--- src/rtl/uart_tx_arbiter.sv ---
// Round-robin arbiter that shares the UART TX FIFO write port between NUM_REQ byte streams.
// A grant is held for a whole burst; it is released on the last beat, at MAX_BURST beats, or after TIMEOUT idle cycles.
module uart_tx_arbiter #(
    parameter int unsigned NUM_REQ   = 4,
    parameter int unsigned DATA_W    = 8,
    parameter int unsigned MAX_BURST = 16,
    parameter int unsigned TIMEOUT   = 64
) (
    input  logic                        clk,
    input  logic                        rst,
    input  logic [NUM_REQ-1:0]          req_valid,
    input  logic [NUM_REQ*DATA_W-1:0]   req_data,
    input  logic [NUM_REQ-1:0]          req_last,
    output logic [NUM_REQ-1:0]          req_ready,
    input  logic                        fifo_full,
    output logic                        fifo_wr,
    output logic [DATA_W-1:0]           fifo_wr_data,
    output logic [$clog2(NUM_REQ)-1:0]  grant_id,
    output logic                        busy,
    output logic                        abort
);

    localparam int unsigned IDW = $clog2(NUM_REQ);
    localparam int unsigned BCW = $clog2(MAX_BURST) + 1;
    localparam int unsigned ICW = $clog2(TIMEOUT) + 1;

    typedef enum logic {IDLE, XFER} state_e;

    state_e          state_q, state_d;
    logic [IDW-1:0]  grant_id_q, grant_id_d;
    logic [IDW-1:0]  rr_ptr_q, rr_ptr_d;
    logic [BCW-1:0]  beat_cnt_q, beat_cnt_d;
    logic [ICW-1:0]  idle_cnt_q, idle_cnt_d;

    logic [IDW-1:0]     pick;
    logic [IDW-1:0]     g_next;
    logic               g_valid;
    logic               g_last;
    logic [DATA_W-1:0]  g_data;
    logic [NUM_REQ-1:0] g_sel;
    logic               accept;
    logic               timeout;
    logic               burst_done;

    // Circular index (base + off) mod NUM_REQ; safe for non-power-of-2 NUM_REQ.
    function automatic logic [IDW-1:0] rr_idx(input logic [IDW-1:0] base, input int off);
        int unsigned s;
        s = 32'(base) + 32'(off);
        return IDW'(s % NUM_REQ);
    endfunction

    // First valid requester at or after rr_ptr; the lowest offset wins.
    always_comb begin
        pick = rr_ptr_q;
        for (int k = NUM_REQ - 1; k >= 0; k--) begin
            if (req_valid[rr_idx(rr_ptr_q, k)]) begin
                pick = rr_idx(rr_ptr_q, k);
            end
        end
    end

    // Mux the granted requester's signals.
    always_comb begin
        g_valid = 1'b0;
        g_last  = 1'b0;
        g_data  = '0;
        g_sel   = '0;
        for (int i = 0; i < NUM_REQ; i++) begin
            if (grant_id_q == IDW'(i)) begin
                g_valid  = req_valid[i];
                g_last   = req_last[i];
                g_data   = req_data[i*DATA_W +: DATA_W];
                g_sel[i] = 1'b1;
            end
        end
    end

    assign g_next     = (grant_id_q == IDW'(NUM_REQ - 1)) ? '0 : grant_id_q + IDW'(1);
    assign accept     = (state_q == XFER) & g_valid & ~fifo_full;
    assign timeout    = (state_q == XFER) & ~g_valid & (idle_cnt_q == ICW'(TIMEOUT - 1));
    assign burst_done = accept & (g_last | (beat_cnt_q == BCW'(MAX_BURST - 1)));

    always_comb begin
        state_d      = state_q;
        grant_id_d   = grant_id_q;
        rr_ptr_d     = rr_ptr_q;
        beat_cnt_d   = beat_cnt_q;
        idle_cnt_d   = idle_cnt_q;
        req_ready    = '0;
        fifo_wr      = 1'b0;
        fifo_wr_data = '0;
        busy         = 1'b0;
        abort        = 1'b0;

        case (state_q)
            IDLE: begin
                beat_cnt_d = '0;
                idle_cnt_d = '0;
                if (|req_valid) begin
                    grant_id_d = pick;
                    state_d    = XFER;
                end
            end
            XFER: begin
                busy         = 1'b1;
                req_ready    = fifo_full ? '0 : g_sel;
                fifo_wr      = accept;
                fifo_wr_data = g_data;
                if (accept) begin
                    beat_cnt_d = beat_cnt_q + BCW'(1);
                end
                // Stalls on a full FIFO with valid high are not idle time.
                idle_cnt_d = g_valid ? '0 : idle_cnt_q + ICW'(1);
                if (burst_done || timeout) begin
                    state_d  = IDLE;
                    rr_ptr_d = g_next;
                    abort    = timeout;
                end
            end
            default: state_d = IDLE;
        endcase
    end

    always_ff @(posedge clk or posedge rst) begin
        if (rst) begin
            state_q    <= IDLE;
            grant_id_q <= '0;
            rr_ptr_q   <= '0;
            beat_cnt_q <= '0;
            idle_cnt_q <= '0;
        end else begin
            state_q    <= state_d;
            grant_id_q <= grant_id_d;
            rr_ptr_q   <= rr_ptr_d;
            beat_cnt_q <= beat_cnt_d;
            idle_cnt_q <= idle_cnt_d;
        end
    end

    assign grant_id = grant_id_q;

endmodule

--- config.mk ---
export PLATFORM = asap7
export DESIGN_NAME = uart_tx_arbiter
export DESIGN_NICKNAME = d
export VERILOG_FILES = /design/src/rtl/uart_tx_arbiter.sv
export SDC_FILE = /design/constraint.sdc
export NUM_CORES = 1
export LEC_CHECK = 0
export BUFFER_PORTS_ARGS = -buffer_cell BUFx4_ASAP7_75t_R
export CORE_MARGIN = 2
export CORE_UTILIZATION = 51
export CORNER = WC
export DETAILED_ROUTE_END_ITERATION = 12
export PLACE_DENSITY_LB_ADDON = 0.1
export SYNTH_ARGS = -nofsm -noshare
export SYNTH_HDL_FRONTEND = slang
export SYNTH_SLANG_ARGS = --single-unit
--- constraint.sdc ---
# times in ps, capacitances in fF
create_clock -name clk -period 510 [get_ports clk]
set_input_delay 25.5 -clock clk [delete_from_list [all_inputs] [get_ports clk]]
set_output_delay 25.5 -clock clk [all_outputs]
set_load 1 [all_outputs]
======== Yosys cells after proc, flatten, opt, wreduce, memory -nomap -nowiden ========
Cells that the tools add are included.
cells by class
  add/sub/neg operators ................... 6
  order comparisons ....................... 4
  equality and inequality tests ........... 6
  multiplexer cells ....................... 43
  bitwise operators ....................... 9
  reduce and logical (&&, ||, !) cells .... 5
operators by type and width
  kind                                                 number
  two-way mux 8 bit                                    5
  two-way mux 1 bit                                    22
  case mux 7 bit (2 select lines)                      1
  < comparator 2 x 3 -> 1 bit (second input constant)  4
  two-way mux 2 bit                                    5
  case mux 5 bit (2 select lines)                      1
  binary-select mux 1 bit (select 2 bit)               4
  two-way mux 4 bit                                    2
  adder 7 x 1 -> 7 bit (second input constant)         1
  == test 7 x 6 -> 1 bit (second input constant)       1
  two-way mux 7 bit                                    1
  adder 5 x 1 -> 5 bit (second input constant)         1
  AND 1 bit                                            5
  == test 5 x 4 -> 1 bit (second input constant)       1
  two-way mux 5 bit                                    1
  adder 2 x 1 -> 2 bit (second input constant)         2
  adder 2 bit (second input constant)                  2
  == test 2 bit (second input constant)                2
  AND reduction 2 bit                                  2
  OR reduction 4 bit                                   1
  NOT 1 bit                                            3
  == test 2 x 1 -> 1 bit (second input constant)       1
  zero test 2 bit                                      1
  != test 2 x 1 -> 1 bit (second input constant)       1
  3 further kinds                                      3
storage, ports and cells
  bits in registers ....................... 17
  output and inout port bits .............. 17

======== Logic depth before layout (Yosys ltp) ========
Gate-level depths: netlist of run 1.
  word-level depth ........................ 11
  depth in mapped cells ................... 8

======== Worst setup path before layout of run 1 ========
OpenSTA, ideal clock, no wires.
  path kind ............................... reg2out
  start point ............................. register grant_id_q[0] (netlist: grant_id[0])
  end point ............................... output fifo_wr_data[2]
  data arrival time ....................... 371.9 ps
  slack ................................... 112.6 ps
  stages on the path, launching flop included .. 8
  path buffers ............................ 4
  path through ............................ DFFASRHQNx1 -> BUFx6f -> BUFx2 -> BUFx2 -> AND2x2 -> AO21x1 -> OA211x2 -> BUFx2
on the way
  cells in the longest elaborated chain, start to end .. 6
  elaborated cells on any way between the ends .. 9
  classes of those cells .................. eq/ne: 3; mux: 5; reduce/logical: 1
ends and longest elaborated chain
  item                             RTL line  text
  from (decl)                      30        logic [IDW-1:0] grant_id_q, grant_id_d;
  from (signal assigned)           133       grant_id_q <= grant_id_d;
  zero test 2 bit                  69        if (grant_id_q == IDW'(i)) begin
  two-way mux 8 bit (3 in series)  69
  two-way mux 8 bit *              69
  two-way mux 8 bit *              95        case (state_q)
  to (decl)                        17        output logic [DATA_W-1:0] fifo_wr_data,
Every way passes the cells marked *; elsewhere a longest branch is shown, timed or not.

======== Worst setup path after layout of run 1 ========
  start point ............................. register grant_id_q[0] (netlist: grant_id[0])
  end point ............................... output fifo_wr
on the way
  cells in the longest elaborated chain, start to end .. 8
  elaborated cells on any way between the ends .. 11
  classes of those cells .................. eq/ne: 3; mux: 5; bitwise: 2; reduce/logical: 1
ends and longest elaborated chain
  item                             RTL line  text
  zero test 2 bit                  69
  two-way mux 1 bit (3 in series)  69
  two-way mux 1 bit *              69
  AND 1 bit * (2 in series)        79        assign accept = (state_q == XFER) & g_valid & ~fifo_full;
  two-way mux 1 bit *              95
  to (decl)                        16        output logic fifo_wr,
Marked as above.

==> results of run 1 <==
==> through the flow <==
stage | total power (µW) | hold slack [ps] | std cells | utilization, %
finish | 222 | 17.9 | 290 | 72.2
global route | 232 | 17.5 | 290 | 72.2
CTS | 223 | 16.0 | 290 | 72.2
detailed placement | 206 | 102 | 284 | 71.0
global placement | 203 | 101 | 284 | 71.0
floorplan | 175 | 51.2 | 193 | -
==> final timing paths <==
check,cells past startpoint,slack [ps],to,start
worst max register to register,7,69,rr_ptr_q[0],grant_id[0]
max in group asynchronous,2,444,idle_cnt_q[5],rst
worst min register to register,2,105,idle_cnt_q[4],idle_cnt_q[4]
worst min-delay path,2,18,beat_cnt_q[3],rst
min in group clk,3,35,grant_id[0],req_valid[3]
worst max-delay path,6,25,fifo_wr,grant_id[0]
==> synth_stat cells <==
library cell              n  area (µm²)
OAI21x1_ASAP7_75t_R       4       0.467
AOI22x1_ASAP7_75t_R       2       0.292
AOI21x1_ASAP7_75t_R       2       0.233
AO22x1_ASAP7_75t_R        2       0.262
OR3x1_ASAP7_75t_R         5       0.437
AO21x2_ASAP7_75t_R        2       0.204
XNOR2x2_ASAP7_75t_R       1       0.160
INVx1_ASAP7_75t_R        18       0.787
AO21x1_ASAP7_75t_R       18        1.57
OR5x1_ASAP7_75t_R         1       0.117
AND2x2_ASAP7_75t_R       20        1.75
AO221x1_ASAP7_75t_R       1       0.146
NOR3x1_ASAP7_75t_R        1       0.160
XOR2x2_ASAP7_75t_R        3       0.481
OA211x2_ASAP7_75t_R      16        1.87
OA21x2_ASAP7_75t_R        4       0.408
BUFx2_ASAP7_75t_R        17        1.24
AND3x1_ASAP7_75t_R        9       0.787
OR4x1_ASAP7_75t_R         2       0.204
OR2x2_ASAP7_75t_R        11       0.962
TIEHIx1_ASAP7_75t_R       1      0.0437
AO32x1_ASAP7_75t_R        1       0.117
BUFx6f_ASAP7_75t_R        2       0.292
NAND2x1_ASAP7_75t_R      10       0.875
BUFx4f_ASAP7_75t_R        1       0.117
DFFASRHQNx1_ASAP7_75t_R  17        6.44
NOR2x1_ASAP7_75t_R        4       0.350
OAI22x1_ASAP7_75t_R       1       0.146
INVx4_ASAP7_75t_R         1      0.0875
==> final cells by class <==
| class | count | area, µm² |
|---|---|---|
| Clock buffer | 3 | 0.219 |
| Clock inverter | 1 | 0.0875 |
| Fill cell | 252 | 10.9 |
| Inverter | 19 | 0.875 |
| Multi-Input combinational cell | 120 | 12.0 |
| Sequential cell | 17 | 6.44 |
| Tap cell | 46 | 1.34 |
| Tie cell | 17 | 0.744 |
| Timing Repair Buffer | 67 | 6.62 |
==> sequential cells by signal, summed over array words and instances, names as in the netlist <==
name / flops
rr_ptr_q: 2
idle_cnt_q: 7
grant_id: 2
beat_cnt_q: 5
state_q: 1
==> critical path, cell delays in order, from the launching register on <==
cell	delay (ps)
DFFASRHQNx1_ASAP7_75t_R	108
BUFx2_ASAP7_75t_R	49
NAND2x1_ASAP7_75t_R	16
OA211x2_ASAP7_75t_R	60
OR3x1_ASAP7_75t_R	88
INVx4_ASAP7_75t_R	27
BUFx4_ASAP7_75t_R	41
==> report_power, final <==
part | switching, µW | internal (µW) | leakage, µW | total (µW)
logic | 62.0 | 94.3 | 0.276 | 157
registers | 11.5 | 37.7 | 0.0368 | 49.2
clock network | 10.3 | 5.55 | 0.00424 | 15.9
==> layout by cell type (no fill, tap or decap), types with 2 or more instances in the layout <==
cell type                netlist  routed
INVx4_ASAP7_75t_R              1       2
AOI22x1_ASAP7_75t_R            2       2
TIEHIx1_ASAP7_75t_R            1      17
NAND2x1_ASAP7_75t_R           10      10
OR2x2_ASAP7_75t_R             11      11
AND3x1_ASAP7_75t_R             9       9
OA21x2_ASAP7_75t_R             4       4
BUFx2_ASAP7_75t_R             17      10
AOI21x1_ASAP7_75t_R            2       2
BUFx4_ASAP7_75t_R              0      59
NOR2x1_ASAP7_75t_R             4       4
OR3x1_ASAP7_75t_R              5       5
AO21x2_ASAP7_75t_R             2       2
OR4x1_ASAP7_75t_R              2       2
AO21x1_ASAP7_75t_R            18      18
DFFASRHQNx1_ASAP7_75t_R       17      17
OA211x2_ASAP7_75t_R           16      16
AND2x2_ASAP7_75t_R            20      20
OAI21x1_ASAP7_75t_R            4       4
AO22x1_ASAP7_75t_R             2       2
INVx1_ASAP7_75t_R             18      18
XOR2x2_ASAP7_75t_R             3       3
==> cells by family after synthesis <==
logic type | synth area share [%]
other | 0.208
and+or+nand+nor | 26.9
xor gates and xnor gates | 3.05
AOI/OAI and AO/OA | 27.2
buffers and inverters | 12.0
DFF | 30.7
==> what timing repair did <==
item                                    CTS  global route
resized for setup                         0             1
endpoints found under the setup margin    8             8
setup buffers                             2             0
==> per-layer routing <==
metal,vias up,track usage (%)
M1,707,-
M2,960,12.2
M3,134,11.7
M4,34,2.71
M5,0,2.68
M6,0,0
M7,-,0
==> results summary, run 1 <==
The count of max-cap constraint violations is 0. At the later pin of the worst-skew pair, clock insertion delay measures 68 ps. The kind of path behind the tightest hold check is input pin to async pin. Data on the critical path is required at its endpoint by 485 ps. The number of design-rule violations left by the first detailed-router iteration came out at 38. The worst IR drop on VDD came out at 2.69 mV.

Dividing the detail-routed wire length by the instance count gives 1.84 µm. The synthesized flop and latch total came out at 17. The number of hold-slack violations in the final timing report came out at 0. The final design instance area without fill is 28.3 µm². The cell sitting at the root of the clock tree is a BUFx2_ASAP7_75t_R. Setup repair after global routing left no endpoint under its margin. Counting every sink on the clock net gives 17.

The detailed-route via count is 1,835. STA classifies the critical path endpoint as an output port. The count of antenna-violating nets left after detailed routing came out at 0. The count of endpoints failing setup in the final report came out at 0.

For the finished layout, the period the worst path requires is 485 ps. The overall track demand over capacity in global routing is 5.98%. The floorplan step defined a die boundary enclosing 109 µm².

The max-slew violation count came to 0. The HPWL after detailed placement is 457 µm. The number of rows created at floorplan came out at 23. The count of cell types in the netlist came out at 29. The critical path is of the flip-flop to output port type. Power spread over the standard cell area amounts to 7830 mW/mm².

The relative slew slack came out at 30.5%. The synthesized area per cell is 0.119 µm². The total congestion overflow after global routing came out at 0.

The gate count of the mapped netlist came out at 177. During placement, the flow inserted port buffers numbering 59. The worst setup path is launched from a flip-flop. The final clock skew came out at 6.86 ps. The longest clock path from root to sink contains 2 buffers.

The initial core utilization came out at 53.5%. After clock tree synthesis, the clock-pin slew on the worst setup and hold paths is 50 ps. The data arrival at the endpoint of the critical path came out at 460 ps. After synthesis, flip-flops and latches occupy 30.7% of the total area.

The detailed-route wire length came out at 535 µm. The number of diodes is 0. The M2 routed wirelength after detailed routing is 188 µm. The worst-path maximum fanout came out at 8. The fraction of final layout cells sized beyond drive strength 1 is 52.9%.

The post-cts hold buffer count is 0. The M3 routed wirelength came out at 251 µm. The clock buffer count from CTS is 3. Setup slack on the critical path of the routed design comes to 24.7 ps. The post-layout net count is 288. The via count normalized by instance count came out at 6.33. The pin count of the biggest net entering global routing came out at 23.

The leakage component of the power is 0.317 µW. In this run the cell area measured after placement is 27.9 µm². Relative to the synthesized area, the layout overhead comes to 34.8%.

The number of warnings printed during yosys synthesis is 1. The first-pass GRT wire length came out at 845 µm. The chip width is 10.4 µm. In the finished design, the share of the clock period the worst path needs comes to 95.1%. TritonCTS built the clock tree. The flow ran to the end, and the final reports show no timing, DRC or antenna violations. The maximum operating frequency is 2060 MHz. The via count of the first global-routing pass came out at 1,747. The remaining design rule violation count is 0. The post-place setup slack is 66.1 ps. After detailed routing, no signal wire sits above M5. The iteration count of the initial detailed-routing pass is 3. At the pin with the least slew margin, the transition time is 222 ps. CTS built an H-tree with a depth of 1. In the final timing run, aggregate negative setup slack is 0 ps. The die is 10.4 µm tall. The number of ports placed on the die boundary is 60. The area of the core is 39.2 µm².

The total standard cell area after synthesis came out at 21.0 µm². At the end of routability-driven placement, the weighted congestion stood at 0.554. The M4 wire length is 59 µm.
No activity file was read; power rests on OpenSTA's default activity.
==> run 2: changes to the inputs <==
PLACE_DENSITY = 0.82   (was default)
PLACE_DENSITY_LB_ADDON = default   (was 0.1)
==> results summary, run 2 (synthesis gave the netlist of run 1 again) <==
The worst-case IR drop observed on VDD is 3.00 mV. The via count normalized by instance count is 6.23. Excluding fillers, the count of instances in the completed layout stands at 288. The number of diodes is 0.

The path depth of the worst reg2reg path is 7. The overall track demand over capacity in global routing came out at 5.95%. The post-route fraction of the period consumed by the critical path came out at 95.9%.

The number of port buffers came out at 59. For this run the aggregate overflow at the end of global routing stands at 0. The critical path is of the flip-flop to output port type. The HPWL after detailed placement is 455 µm. The first-pass GRT wire length is 848 µm. The startpoint of the worst-slack reg-to-reg timing path is grant_id[0]. The pin count of the biggest net entering global routing came out at 24. The die covers 109 µm².

The smallest setup slack after layout is 21.0 ps. The power density over cell area is 7960 mW/mm². In this run the worst hold path is classified as input pin to async pin.

The first TritonRoute pass finished after 3 iterations. The number of rows created at floorplan is 23. The run finished with clean final reports. The measured slew at the worst slew-check pin is 222 ps. The aggregate negative setup slack is 0 ps. The post-layout net count is 286. The worst-path maximum fanout came out at 23. The register with the most flip-flops in the layout has 7 of them. Setup repair after global routing left no endpoint under its margin. The count of max-cap constraint violations came out at 0.

The register with the most flip-flops in the final layout is idle_cnt_q. The highest metal layer with signal wires is M5. The clock transition at the registers of the reported paths is 46 ps. The launching element type of the critical path is a flip-flop. The routed design could run at a clock period as short as 489 ps. The die height came out at 10.4 µm. The final clock skew came out at 5.92 ps. Counting the fill cells in the layout gives 220.

Clock tree synthesis found a total of 17 sinks. The detailed router finished its first iteration with 20 violations. The library cell used most frequently in the layout, excluding fill and tap cells, is BUFx4_ASAP7_75t_R.

The via count of the first global-routing pass is 1,736. The clock tree root driver cell is BUFx2_ASAP7_75t_R. Setup slack on the worst reg-to-reg path comes out at 72 ps. The initial utilization of the core area, before any placement, comes to 53.5%. The max-slew violation count came to 0.

In the detailed route, the total length drawn on M4 is 50 µm. The CTS tree is done. 60 I/O pins were placed. Dividing the detail-routed wire length by the instance count gives 1.84 µm. The cell total after placement is 283.

Setup violations remaining at the end of the flow were counted as 0. The largest registers in the layout are idle_cnt_q: 7 flops, beat_cnt_q: 5 flops. The worst register-to-register path ends at rr_ptr_q[0]. In the final layout, the share of cells above drive strength 1 is 52.5%. The maximum operating frequency came out at 2050 MHz. The M2 routed wirelength after detailed routing came out at 159 µm. The chip width is 10.4 µm.

At the end of routability-driven placement, the weighted congestion stood at 0.505. The data required time at the worst endpoint is 485 ps. In this run the number of H-tree levels came out at 1. The count of antenna-violating nets left after detailed routing came out at 0.

The area of all sequential standard cells is 6.44 µm². For this run, design rule violations remaining after detail routing come to 0. TritonCTS created 3 clock buffers. The number of hold-slack violations in the final timing report is 0. The leakage component of the power is 0.317 µW. The worst pin sits at a relative slew slack of 30.6%. The multi-input logic area is 12.0 µm². Clock latency on the worst-skew pair, taken at its later pin, is 66 ps.

The area of the core is 39.2 µm². Data arrives at the worst endpoint at 463 ps. The detailed router placed 1,793 vias in this run.

The M3 routed wirelength came out at 271 µm. No sink is reached through more buffers than the 2 on the longest clock path. The area added between synthesis and finish came out at 34.6%. STA classifies the critical path endpoint as an output port. The post-place setup slack is 66.5 ps. In the layout the commonest cells are BUFx4_ASAP7_75t_R, AND2x2_ASAP7_75t_R, INVx1_ASAP7_75t_R, AO21x1_ASAP7_75t_R. For this block, the routed nets add up to 530 µm of wire.
run 2: cell types whose count changed in the layout (fill, tap and decap cells not counted):
cell and delta:
BUFx10_ASAP7_75t_R +1, BUFx2_ASAP7_75t_R -1, BUFx3_ASAP7_75t_R -1, INVx4_ASAP7_75t_R -1
run 2: area by class of cell:
cell class | count | share of cell area [%]
Multi-Input combinational cell | 120 | 42.4
Timing Repair Buffer | 65 | 22.8
Sequential cell | 17 | 22.8
Tap cell | 46 | 4.74
Inverter | 19 | 3.09
Tie cell | 17 | 2.63
Clock buffer | 4 | 1.49
run 2: report_power, final:
part / switching [µW] / total, µW / internal (µW)
Clock: 9.81 / 21.0 / 11.2
Sequential: 10.8 / 48.6 / 37.7
Combinational: 62.3 / 156 / 92.9
run 2: how the worst max path moves through the flow:
stage,end,cells past startpoint,slack (ps),startpoint
after floorplan,fifo_wr_data[2],7,113,grant_id[0]
after global placement,fifo_wr_data[6],6,71,grant_id[0]
after detailed placement,fifo_wr_data[0],6,66,grant_id[0]
after CTS,fifo_wr_data[0],6,22,grant_id[0]
after global routing,fifo_wr_data[0],6,5,grant_id[0]
final,fifo_wr_data[0],6,21,grant_id[0]
run 2: per-layer routing:
layer  GRT usage [%]  vias up
M1                 -      703
M2              10.6      910
M3              12.4      132
M4              2.90       48
M5              3.13        0
M6                 0        0
M7                 0        -
run 2: critical path: stages (launching register included):
cell and delay [ps]:
DFFASRHQNx1_ASAP7_75t_R 107, BUFx2_ASAP7_75t_R 74, AND2x2_ASAP7_75t_R 52, AO21x1_ASAP7_75t_R 34, OR2x2_ASAP7_75t_R 35, OA211x2_ASAP7_75t_R 52
BUFx4_ASAP7_75t_R 42
run 2: metrics by stage:
| stage | hold WS (ps) | area, µm² | utilization [%] | total power, µW |
|---|---|---|---|---|
| after floorplan | 51.2 | 21.7 | - | 175 |
| after global placement | 102 | 27.8 | 70.8 | 202 |
| after detailed placement | 104 | 27.8 | 70.8 | 205 |
| after CTS | 21.6 | 28.3 | 72.1 | 227 |
| after global routing | 22.4 | 28.3 | 72.1 | 235 |
| final | 19.7 | 28.3 | 72.1 | 225 |
run 2: timing repair:
action	in CTS	in global routing
setup buffers	1	0
resized for setup	0	0
setup endpoints to repair	8	0
hold buffers	0	0
